$ cat src/rtl/id_ex_stage.sv
// ID/EX pipeline register with WB bypass, load-use bubble insertion and flush; 1-cycle latency.
// Valid/ready handshake: in_ready drops on downstream stall, load-use hazard or flush.
module id_ex_stage (
    input  logic        clk,
    input  logic        reset,
    input  logic        in_valid,
    output logic        in_ready,
    input  logic [4:0]  in_ra,
    input  logic [4:0]  in_rb,
    input  logic [4:0]  in_rw,
    input  logic [31:0] in_busA,
    input  logic [31:0] in_busB,
    input  logic [31:0] in_imm,
    input  logic [7:0]  in_ctrl,
    input  logic        wb_regwrite,
    input  logic [4:0]  wb_rw,
    input  logic [31:0] wb_busW,
    input  logic        flush,
    output logic        out_valid,
    input  logic        out_ready,
    output logic [31:0] out_busA,
    output logic [31:0] out_busB,
    output logic [31:0] out_imm,
    output logic [4:0]  out_rw,
    output logic [7:0]  out_ctrl,
    output logic        hazard_stall,
    output logic [15:0] bubble_count
);
    typedef enum logic {EMPTY, FULL} state_t;
    state_t state;

    logic capture;
    logic held_load;

    assign out_valid = (state == FULL);
    // Held instruction is a load (MemRead) that also writes a register.
    assign held_load    = out_valid && out_ctrl[1] && out_ctrl[0];
    assign hazard_stall = held_load && in_valid && ((out_rw == in_ra) || (out_rw == in_rb));
    assign in_ready     = (!out_valid || out_ready) && !hazard_stall && !flush;
    assign capture      = in_valid && in_ready;

    always_ff @(posedge clk or negedge reset) begin
        if (!reset) begin
            state        <= EMPTY;
            out_busA     <= 32'd0;
            out_busB     <= 32'd0;
            out_imm      <= 32'd0;
            out_rw       <= 5'd0;
            out_ctrl     <= 8'd0;
            bubble_count <= 16'd0;
        end else if (flush) begin
            state    <= EMPTY;
            out_ctrl <= 8'd0;
        end else if (capture) begin
            state    <= FULL;
            // Register file writes this cycle are not yet visible on the read buses.
            out_busA <= (wb_regwrite && (wb_rw == in_ra)) ? wb_busW : in_busA;
            out_busB <= (wb_regwrite && (wb_rw == in_rb)) ? wb_busW : in_busB;
            out_imm  <= in_imm;
            out_rw   <= in_rw;
            out_ctrl <= in_ctrl;
        end else if (out_valid && out_ready) begin
            state    <= EMPTY;
            out_ctrl <= 8'd0;
            if (hazard_stall && (bubble_count != 16'hFFFF))
                bubble_count <= bubble_count + 16'd1;
        end
    end
endmodule

$ cat config.mk
export PLATFORM = asap7
export DESIGN_NAME = id_ex_stage
export DESIGN_NICKNAME = d
export VERILOG_FILES = /design/src/rtl/id_ex_stage.sv
export SDC_FILE = /design/constraint.sdc
export NUM_CORES = 1
export LEC_CHECK = 0
export BUFFER_PORTS_ARGS = -buffer_cell BUFx2_ASAP7_75t_R
export CAP_MARGIN = 20
export CORE_UTILIZATION = 56
export CORNER = WC
export DETAILED_ROUTE_END_ITERATION = 8
export PLACE_DENSITY = 0.95
export REMOVE_ABC_BUFFERS = 1
export SYNTH_ARGS = -nofsm -noshare
export SYNTH_HDL_FRONTEND = slang
export SYNTH_SLANG_ARGS = --single-unit
export TNS_END_PERCENT = 5
$ cat constraint.sdc
# times in ps, capacitances in fF
create_clock -name clk -period 1800 [get_ports clk]
set_clock_uncertainty 15 [all_clocks]
set_input_delay 450 -clock clk [delete_from_list [all_inputs] [get_ports clk]]
set_output_delay 450 -clock clk [all_outputs]
set_load 5 [all_outputs]
$ cat asap7_excerpts/config.mk
# Some lines of asap7/config.mk
# The design's config.mk overrides what is set with ?=.
export DONT_USE_CELLS          = *x1p*_ASAP7* *xp*_ASAP7*
export DONT_USE_CELLS          += SDF* ICG*
export IO_PLACER_H             ?= M4
export IO_PLACER_V             ?= M5
export MIN_ROUTING_LAYER       ?= M2
export MIN_CLK_ROUTING_LAYER   ?= M4
export MAX_ROUTING_LAYER       ?= M7
$ cat asap7_excerpts/tech.lef
# Some lines of asap7/lef/asap7_tech_1x_201209.lef
LAYER M1
  TYPE ROUTING ;
  DIRECTION VERTICAL ;
  PITCH 0.036 ;
  WIDTH 0.018 ;
END M1
LAYER M2
  TYPE ROUTING ;
  DIRECTION HORIZONTAL ;
  WIDTH 0.018 ;
  PITCH 0.045 0.036 ;
END M2
LAYER M3
  TYPE ROUTING ;
  DIRECTION VERTICAL ;
  PITCH 0.036 ;
  WIDTH 0.018 ;
END M3
LAYER M4
  TYPE ROUTING ;
  DIRECTION HORIZONTAL ;
  PITCH 0.048 ;
  WIDTH 0.024 ;
END M4
LAYER M5
  TYPE ROUTING ;
  DIRECTION VERTICAL ;
  PITCH 0.048 ;
  WIDTH 0.024 ;
END M5
LAYER M6
  TYPE ROUTING ;
  DIRECTION HORIZONTAL ;
  PITCH 0.064 ;
  WIDTH 0.032 ;
END M6
LAYER M7
  TYPE ROUTING ;
  DIRECTION VERTICAL ;
  PITCH 0.064 ;
  WIDTH 0.032 ;
  TYPE ROUTING ;
  DIRECTION VERTICAL ;
END M7
# Some lines of asap7/lef/asap7sc7p5t_28_R_1x_220121a.lef
SITE asap7sc7p5t
  CLASS CORE ;
  SIZE 0.054 BY 0.270 ;
END asap7sc7p5t
$ cat asap7_excerpts/setRC.tcl
# Some lines of asap7/setRC.tcl
# kohm/um and fF/um, for estimates until the routed wires are extracted.
set_layer_rc -layer M2 -resistance 4.62311E-02 -capacitance 1.84542E-01
set_layer_rc -layer M3 -resistance 3.63251E-02 -capacitance 1.53955E-01
set_layer_rc -layer M4 -resistance 2.03083E-02 -capacitance 1.89434E-01
set_layer_rc -layer M5 -resistance 1.93005E-02 -capacitance 1.71593E-01
set_layer_rc -layer M6 -resistance 1.18619E-02 -capacitance 1.76146E-01
set_layer_rc -layer M7 -resistance 1.25311E-02 -capacitance 1.47030E-01
set_wire_rc -signal -resistance 3.23151E-02 -capacitance 1.73323E-01
set_wire_rc -clock -resistance 5.13971E-02 -capacitance 1.44549E-01
$ cat asap7_excerpts/cells.lib
/* Excerpt of the cell library that the flow read, with its values unchanged. Cells: for some kinds
   of gate, the type with the most total area after synthesis of the first run. It also covers part
   of the worst setup path after synthesis of the first run. Some of that path's arcs have their
   delay table, in full. Where several tables fit an arc's edges, the slowest sets its delay; tables
   that set no delay on this path are left out. The other tables are samples, cut to their first
   index points. Units and nominal conditions, the same in each file, are given once. Everything
   else is left out. */
/* asap7/lib/NLDM/asap7sc7p5t_AO_RVT_SS_nldm_211120.lib.gz */
library (asap7sc7p5t_AO_RVT_SS_nldm_211120) {
  delay_model : table_lookup;
  capacitive_load_unit (1,ff);
  leakage_power_unit : "1pW";
  time_unit : "1ps";
  voltage_unit : "1V";
  nom_temperature : 100;
  nom_voltage : 0.63;
  operating_conditions (PVT_0P63V_100C) {
    process : 1;
    temperature : 100;
    voltage : 0.63;
  }
  power_lut_template (power_template_7x7_x1) {
    variable_1 : input_transition_time;
    variable_2 : total_output_net_capacitance;
  }
  cell (AO21x1_ASAP7_75t_R) {
    area : 0.08748;
    leakage_power () {
      value : 1595.57;
    }
    pin (Y) {
      direction : output;
      function : "(A1 * A2) + (B)";
      internal_power () {
        related_pin : "B";
        when : "(!A1 * !A2)";
        rise_power (power_template_7x7_x1) {
          index_1 ("5, 10");
          index_2 ("0.72, 1.44");
          values ( \
            "0.0825674, 0.085276", \
            "0.0801757, 0.0829891" \
          );
        }
      }
    }
    pin (A1) {
      direction : input;
      capacitance : 0.514506;
    }
    pin (A2) {
      direction : input;
      capacitance : 0.528252;
    }
    pin (B) {
      direction : input;
      capacitance : 0.529141;
    }
  }
}
/* asap7/lib/NLDM/asap7sc7p5t_INVBUF_RVT_SS_nldm_220122.lib.gz */
library (asap7sc7p5t_INVBUF_RVT_SS_nldm_211120) {
  lu_table_template (delay_template_7x7_x1) {
    variable_1 : input_net_transition;
    variable_2 : total_output_net_capacitance;
  }
  cell (BUFx3_ASAP7_75t_R) {
    area : 0.08748;
    pin (Y) {
      direction : output;
      function : "A";
      timing () {
        related_pin : "A";
        timing_sense : positive_unate;
        timing_type : combinational;
        cell_fall (delay_template_7x7_x1) {
          index_1 ("5, 10, 20, 40, 80, 160, 320");
          index_2 ("1.44, 2.88, 5.76, 11.52, 23.04, 46.08, 92.16");
          values ( \
            "24.8193, 28.1881, 33.8516, 43.8214, 62.7618, 100.097, 174.548", \
            "26.432, 29.8185, 35.4588, 45.4512, 64.3912, 101.754, 176.216", \
            "30.0864, 33.4763, 39.1304, 49.1311, 68.0859, 105.434, 179.877", \
            "37.0392, 40.4033, 46.0787, 56.0753, 74.8951, 112.239, 186.67", \
            "47.6339, 51.3206, 57.2445, 67.4644, 86.3942, 123.388, 197.774", \
            "61.529, 65.5229, 72.0153, 82.5057, 101.724, 138.992, 212.794", \
            "79.2514, 83.8899, 91.0093, 102.165, 121.673, 158.937, 233.361" \
          );
        }
      }
    }
    pin (A) {
      direction : input;
      capacitance : 0.587707;
    }
  }
}
/* asap7/lib/NLDM/asap7sc7p5t_OA_RVT_SS_nldm_211120.lib.gz */
library (asap7sc7p5t_OA_RVT_SS_nldm_211120) {
  cell (OA21x2_ASAP7_75t_R) {
    area : 0.10206;
    leakage_power () {
      value : 2495.68;
    }
    pin (Y) {
      direction : output;
      function : "(A1 * B) + (A2 * B)";
    }
    pin (A1) {
      direction : input;
      capacitance : 0.513005;
    }
    pin (A2) {
      direction : input;
      capacitance : 0.542924;
    }
    pin (B) {
      direction : input;
      capacitance : 0.531608;
    }
  }
}
/* asap7/lib/NLDM/asap7sc7p5t_SEQ_RVT_SS_nldm_220123.lib */
library (asap7sc7p5t_SEQ_RVT_SS_nldm_220123) {
  power_lut_template (passive_power_template_7x1) {
    variable_1 : input_transition_time;
  }
  cell (DFFASRHQNx1_ASAP7_75t_R) {
    area : 0.37908;
    leakage_power () {
      value : 4004.39;
    }
    pin (QN) {
      direction : output;
      function : "IQN";
    }
    pin (CLK) {
      direction : input;
      capacitance : 0.433982;
      internal_power () {
        when : "(!D * !RESETN * !SETN * !QN)";
        rise_power (passive_power_template_7x1) {
          index_1 ("5, 10, 20");
          values ( \
            "0.212268, 0.210696, 0.208206" \
          );
        }
      }
    }
    pin (D) {
      direction : input;
      capacitance : 0.527811;
    }
    pin (RESETN) {
      direction : input;
      capacitance : 0.704025;
    }
    pin (SETN) {
      direction : input;
      capacitance : 1.02641;
    }
    ff (IQN,IQNN) {
      clear : "!SETN";
      clocked_on : "CLK";
      next_state : "!D";
      preset : "!RESETN";
    }
  }
}
/* asap7/lib/NLDM/asap7sc7p5t_SIMPLE_RVT_SS_nldm_211120.lib.gz */
library (asap7sc7p5t_SIMPLE_RVT_SS_nldm_211120) {
  lu_table_template (delay_template_7x7_x1) {
    variable_1 : input_net_transition;
    variable_2 : total_output_net_capacitance;
  }
  cell (AND2x2_ASAP7_75t_R) {
    area : 0.08748;
    pin (Y) {
      direction : output;
      function : "(A * B)";
      timing () {
        related_pin : "B";
        timing_sense : positive_unate;
        timing_type : combinational;
        cell_fall (delay_template_7x7_x1) {
          index_1 ("5, 10, 20, 40, 80, 160, 320");
          index_2 ("1.44, 2.88, 5.76, 11.52, 23.04, 46.08, 92.16");
          values ( \
            "28.4799, 33.1928, 41.1152, 55.6228, 83.7529, 139.663, 251.243", \
            "30.1334, 34.8366, 42.7967, 57.3146, 85.4659, 141.352, 252.937", \
            "33.7086, 38.4094, 46.3877, 60.9097, 89.1309, 145.002, 256.54", \
            "40.9098, 45.5245, 53.4123, 67.8477, 96.0312, 151.862, 263.44", \
            "52.0512, 57.0897, 65.2995, 79.9126, 107.983, 163.351, 274.894", \
            "67.3305, 72.7524, 81.4372, 96.4364, 124.595, 180.207, 290.629", \
            "87.5312, 93.6967, 103.125, 118.586, 147.11, 203.057, 314.595" \
          );
        }
      }
    }
    pin (A) {
      direction : input;
      capacitance : 0.447496;
    }
    pin (B) {
      direction : input;
      capacitance : 0.490388;
    }
  }
  cell (XNOR2x1_ASAP7_75t_R) {
    area : 0.17496;
    pin (Y) {
      direction : output;
      function : "(A * B) + (!A * !B)";
      timing () {
        related_pin : "B";
        timing_sense : positive_unate;
        timing_type : combinational;
        when : "A";
        cell_fall (delay_template_7x7_x1) {
          index_1 ("5, 10, 20, 40, 80, 160, 320");
          index_2 ("0.72, 1.44, 2.88, 5.76, 11.52, 23.04, 46.08");
          values ( \
            "25.6039, 29.362, 36.19, 49.0991, 74.3817, 124.665, 224.967", \
            "27.3878, 31.1442, 37.9753, 50.8912, 76.1855, 126.468, 226.774", \
            "31.0089, 34.7693, 41.5887, 54.5123, 79.8157, 130.099, 230.442", \
            "37.6758, 41.4012, 48.2223, 61.1759, 86.5101, 136.838, 237.168", \
            "47.159, 50.9787, 57.9874, 70.9443, 96.3094, 146.604, 246.973", \
            "59.9418, 64.0794, 71.2267, 84.2843, 109.679, 159.972, 260.304", \
            "75.9462, 80.4552, 88.0452, 101.299, 126.526, 176.738, 277.185" \
          );
        }
      }
    }
    pin (A) {
      direction : input;
      capacitance : 1.3931;
    }
    pin (B) {
      direction : input;
      capacitance : 1.40192;
    }
  }
}
; Use of the excerpt's cells after synthesis of the first run
[synth_cells_by_type]
columns = lib_cell, count, area_um2
row1 = DFFASRHQNx1, 126, 47.764
row2 = AO21x1, 174, 15.222
row3 = OA21x2, 67, 6.838
row4 = XNOR2x1, 7, 1.225
row5 = AND2x2, 3, 0.262
row6 = BUFx3, 2, 0.175
row7 = other types (25), 396, 32.047
row8 = total, 775, 103.533

; Cell delays on the worst setup path before layout of the first run
; No wires, ideal clock.
[synth_path_start]
kind = input to output
input_arrival_ps = 450.0
[synth_path_arcs]
columns = lib_cell, arc, edge_in_out, input_slew_ps, load_fF, arc_delay_ps, t_out_ps
row1 = XNOR2x1, B -> Y, fall -> fall, 0.0, 0.94, 25.0, 475.0
row2 = OR5x1, E -> Y, fall -> fall, 23.8, 0.54, 72.6, 547.5
row3 = OA33x2, B3 -> Y, fall -> fall, 24.4, 2.85, 67.6, 615.2
row4 = BUFx6f, A -> Y, fall -> fall, 34.5, 7.13, 38.5, 653.7
row5 = BUFx12f, A -> Y, fall -> fall, 19.7, 5.17, 28.6, 682.3
row6 = BUFx3, A -> Y, fall -> fall, 12.3, 5.78, 36.3, 718.6
row7 = AND2x2, B -> Y, fall -> fall, 26.5, 5.00, 46.6, 765.2
[synth_path_end]
t_arrival_ps = 765.2
required_time_ps = 1335.0
path_slack_ps = 569.8

==> results of run 1 <==
## cells by family (layout without fill, tap and decap cells)
| kind of cell | Yosys count | in the layout | share of synthesized area [%] |
|---|---|---|---|
| simple gates | 166 | 166 | 15.8 |
| flops | 126 | 126 | 46.1 |
| compound gates | 251 | 251 | 22.6 |
| other cells | 1 | 126 | 0.0422 |
| xor+xnor | 29 | 29 | 4.59 |
| buf+inv | 202 | 464 | 10.8 |
## critical path: stages
cell,delay (ps)
BUFx2,29
XNOR2x1,34
OR5x1,76
OA33x2,148
AND2x2,71
BUFx2,44
## per-stage QoR
stage	total power, mW	cells	cell area [sq um]	util, %	setup slack, ps
floorplan	0.116	833	104	-	448
global placement	0.137	1230	129	70.2	483
detailed placement	0.138	1230	129	70.2	480
CTS	0.205	1262	134	73.0	480
global route	0.210	1262	134	73.0	471
finish	0.204	1262	134	73.0	479
## routing by layer
metal	part of all wire, %	global-route usage (%)
M2	30	29.4
M3	45	25.0
M4	18	6.28
M5	6.6	5.79
M6	0	0
M7	0	0
## cell type report
cell class | instances | area, sq um
sequential | 126 | 47.8
tap | 100 | 2.92
tie | 126 | 5.51
fill | 937 | 49.4
clock buffer | 24 | 4.42
clock inverter | 8 | 0.656
timing repair buffer | 297 | 21.9
multi-input combinational | 446 | 44.6
inverter | 135 | 5.90
## synthesized netlist by cell type (5+ instances only)
master	number	share of area (%)
INVx1	135	5.7
XNOR2x1	7	1.2
NAND2x1	5	0.42
OA21x2	67	6.6
AND3x1	45	3.8
NOR2x1	9	0.76
OR4x1	17	1.7
OR5x1	9	1.0
AND4x1	64	6.3
XNOR2x2	18	2.8
OR3x1	6	0.51
BUFx2	62	4.4
DFFASRHQNx1	126	46
AO21x1	174	15
## report_power, final
group | switching (mW) | leakage [nW] | internal (mW)
Sequential | 0.00330 | 308 | 0.0647
Combinational | 0.0404 | 898 | 0.0280
Clock | 0.0260 | 99.1 | 0.0406
Total | 0.0697 | 1300 | 0.133
## worst paths after layout
kind | startpoint | end | slack (ps) | cells past startpoint
hold reg to reg | bubble_count[15]$_DFFE_PN0P_ | bubble_count[15]$_DFFE_PN0P_ | 79 | 1
min in group asynchronous | reset | bubble_count[7]$_DFFE_PN0P_ | 330 | 1
hold / removal | bubble_count[15]$_DFFE_PN0P_ | bubble_count[15]$_DFFE_PN0P_ | 79 | 1
setup / recovery | in_ra[2] | in_ready | 479 | 6
setup reg to reg | out_rw[2]$_DFFE_PN0P_ | out_busA[10]$_DFFE_PN0P_ | 1042 | 6
max in group asynchronous | reset | out_busB[17]$_DFFE_PN0P_ | 1227 | 2
## flip-flops by register name (all words and copies together) (netlist names)
register and flops:
out_ctrl 8, out_busA 32, out_imm 32, bubble_count 16, out_busB 32, out_rw 5, out_valid 1
==> impl_metrics.tcl, run 1 <==
set metrics [dict create \
    status "complete, no violations" \
    finalSetupViolCount 0 \
    timing.final.crit_period_ps 1321 \
    synth_seq_area_share_pct 46.1 \
    cts_sinks 126 \
    min_path_type "register to register" \
    critical_path_required_ps 1335 \
    portBuffers 289 \
    ir_worst_vdd_mv 0.659 \
    syn_area_sq_um 104 \
    core_sq_um 183 \
    fin_crit_sh_pct 73.4 \
    drv_slew 0 \
    grt_pass1_vias 8307 \
    grt_pass1_wl_um 4210 \
    hold_viol_final 0 \
    clk_pin_slew_worst_paths_ps 21 \
    die_height_um 15.6 \
    antenna_left 0 \
    m2_length_um 810 \
    slew_headroom_pct 9.89 \
    yosys_warnings 1 \
    die-area_sq_um 243 \
    tns_ps 0 \
    syn_inst 775 \
    ctsHoldBuffers 0 \
    cap_violations 0 \
    areaGrowthSynthToFinish_pct 29.1 \
    layout_commonest_cell "BUFx2" \
    vias_per_cell 7.19 \
    drc 0 \
    criticalPathCategory "primary input to primary output" \
    post-dp-hpwl_um 1910 \
    drt_wl_total_um 2730 \
    synth_cell_types 31 \
    wl_m4_um 501 \
    cts_buffers 17 \
    clk_latency_ps 121 \
    h-tree-depth 4 \
    grt_usage_pct 13.4 \
    ys_async_sr_fraction_pct 100 \
    max_freq_ghz 0.757 \
    cts_tree "built" \
    cp.arrival_ps 856 \
    n_antenna_cell 0 \
    cts_buffer_depth 2 \
    gp_congestion 0.600 \
    die_x_um 15.6 \
    post-cts-setup-buffers 0 \
    cp_max_fo 49 \
    rsz0062_at_grt "no" \
    start_util_pct 56.6 \
    cts-root-buf "BUFx4" \
    drt_iter0_drc 296 \
    avgSynthCellArea_sq_um 0.134 \
    routed-wl-m3_um 1240 \
    endpoint_kind "primary output" \
    placementRows 50 \
    ioPinCount 290 \
    cts_resized 0 \
    yosys_register_bits 126 \
    synthFlopType "DFFASRHQNx1" \
    final_cell_mix "BUFx2, AO21x1, INVx1" \
    leakagePower_nw 1300 \
    drive_above_1_share_pct 36.8 \
    p_per_area_mw_per_mm2 1530 \
    first_pass_iters 4 \
    worst_slew_pin_slew_ps 288 \
    fin_hold_ws_ps 78.9 \
    layout.nets 1311 \
    drt-wirelength-per-cell_um 2.16 \
    grt_overflow 0 \
    grt_max_degree 112 \
    crit_path_start_kind "primary input" \
    vias 9068 \
]
(Power assumes the default switching activity.)
==> inputs of run 2 (changes only) <==
Settings changed: CORE_UTILIZATION 56 to 47, PLACE_DENSITY 0.95 to 0.89.
Clock period 1800 ps to 1090 ps, I/O delays scaled along.
==> impl_metrics.tcl, run 2 (same netlist as run 1, synthesis figures left out) <==
set metrics [dict create \
    status "complete, no violations" \
    cts-root-buf "BUFx4" \
    place_ws_ps 184 \
    core_sq_um 216 \
    die_height_um 16.8 \
    post-cts-setup-buffers 0 \
    h-tree-depth 4 \
    ir_worst_vdd_mv 0.880 \
    endpoint_kind "primary output" \
    grt_pass1_vias 8384 \
    rsz0062_at_grt "no" \
    drc 0 \
    first_pass_iters 4 \
    cpMostUsedCell "BUFx2" \
    switching_share_pct 36.0 \
    intPower_mw 0.215 \
    antenna_left 0 \
    power_mw 0.338 \
    critical_path_required_ps 803 \
    fin_crit_sh_pct 83.4 \
    cts_tree "built" \
    grt_usage_pct 11.8 \
    cp_top_family "simple AND/OR/NAND/NOR gates" \
    cts_resized 0 \
    ctsHoldBuffers 0 \
    cp.arrival_ps 622 \
    post-dp-hpwl_um 2000 \
    areaGrowthSynthToFinish_pct 29.9 \
    clkPwrFrac_pct 33.2 \
    timing.final.crit_period_ps 909 \
    die-area_sq_um 284 \
    drt_wl_total_um 2790 \
    grt_overflow 0 \
    max_freq_ghz 1.10 \
    cts_buffers 17 \
    layout.nets 1314 \
    gp_congestion 0.555 \
    vias_per_cell 7.02 \
    ioPinCount 290 \
    placementRows 54 \
    worst_slack_ps 181 \
    dp_cells 1241 \
    crit_path_start_kind "primary input" \
    dpl_cell_area_sq_um 129 \
    layout_commonest_cell "BUFx2" \
    fillerInstances 1110 \
    slowest_delay_ps 107 \
    tns_ps 0 \
    cp_max_fo 21 \
    p_per_area_mw_per_mm2 2510 \
    grt_max_degree 111 \
    critical_path_buf_inv_count 2 \
    start_util_pct 48.0 \
    p_seq_share_pct 33.3 \
    clk_latency_ps 123 \
    slew_headroom_pct 22.2 \
    finalSetupViolCount 0 \
    drv_slew 0 \
    vias 8933 \
    cts_sinks 126 \
    final_cell_mix "BUFx2, AO21x1, INVx1" \
    final_cell_area_sq_um 134 \
    multi_input_area_sq_um 44.6 \
    pwr-share-comb_pct 33.5 \
    crit_chain "BUFx2 > XNOR2x1 > OR5x1 > OA33x2 > AND2x2 > BUFx2" \
    drt_iter0_drc 213 \
    reg.largest.list "out_busA: 32 flops, out_busB: 32 flops, out_imm: 32 flops" \
    criticalPathCategory "primary input to primary output" \
    min_path_type "register to register" \
    utilization_pct 62.3 \
    drive_above_1_share_pct 37.0 \
    cap_violations 0 \
    portBuffers 289 \
    p_sw_mw 0.122 \
    drt-wirelength-per-cell_um 2.19 \
    worst_slew_pin_slew_ps 249 \
    stdcell_count 1273 \
    clk_pin_slew_worst_paths_ps 23 \
    die_x_um 16.8 \
    hold_viol_final 0 \
    leakagePower_nw 1310 \
    fin_hold_ws_ps 71.8 \
    cts_buffer_depth 2 \
    grt_pass1_wl_um 4310 \
    n_antenna_cell 0 \
    seq_area_sq_um 47.8 \
    cp_slowest_cell "OA33x2" \
]
## run 2: changes by cell type in the layout (fill, tap and decap cells not counted)
| cell | change |
|---|---|
| CKINVDCx5p33 | +2 |
| INVx5 | +4 |
| BUFx3 | +2 |
| INVx3 | -2 |
| INVx6 | +1 |
| BUFx8 | -4 |
| BUFx10 | +1 |
| BUFx5 | -2 |
| BUFx6f | +1 |
## run 2: routing by layer
metal | wire (um) | share of wire, % | GRT usage (%)
M2 | 898 | 32 | 25.4
M3 | 1280 | 46 | 22.4
M4 | 460 | 16 | 6.15
M5 | 157 | 5.6 | 4.56
M6 | 0 | 0 | 0
M7 | 0 | 0 | 0
## run 2: layout make-up
class,count,share of cell area [%]
inverter,135,4.39
multi-input combinational,446,33.1
sequential,126,35.5
clock buffer,19,2.81
tie,126,4.10
clock inverter,13,1.25
timing repair buffer,300,16.4
tap,108,2.34
## run 2: power by group through the flow
stage | logic [mW] | registers (mW) | clock network [mW]
after floorplan | 0.0781 | 0.113 | 0
after global placement | 0.112 | 0.114 | 0
after detailed placement | 0.113 | 0.114 | 0
after CTS | 0.113 | 0.113 | 0.113
after global routing | 0.118 | 0.113 | 0.117
final | 0.113 | 0.113 | 0.112
## run 2: worst paths after layout
check                                                     to  slack [ps]  cells past startpoint                          from
worst max-delay path                                in_ready         181                      6                      in_ra[2]
worst min-delay path            bubble_count[15]$_DFFE_PN0P_          72                      1  bubble_count[15]$_DFFE_PN0P_
worst max register to register       out_imm[29]$_DFFE_PN0P_         362                      6         out_rw[2]$_DFFE_PN0P_
worst min register to register  bubble_count[15]$_DFFE_PN0P_          72                      1  bubble_count[15]$_DFFE_PN0P_
max in group asynchronous            out_busB[3]$_DFFE_PN0P_         710                      2                         reset
min in group asynchronous       bubble_count[10]$_DFFE_PN0P_         146                      1                         reset
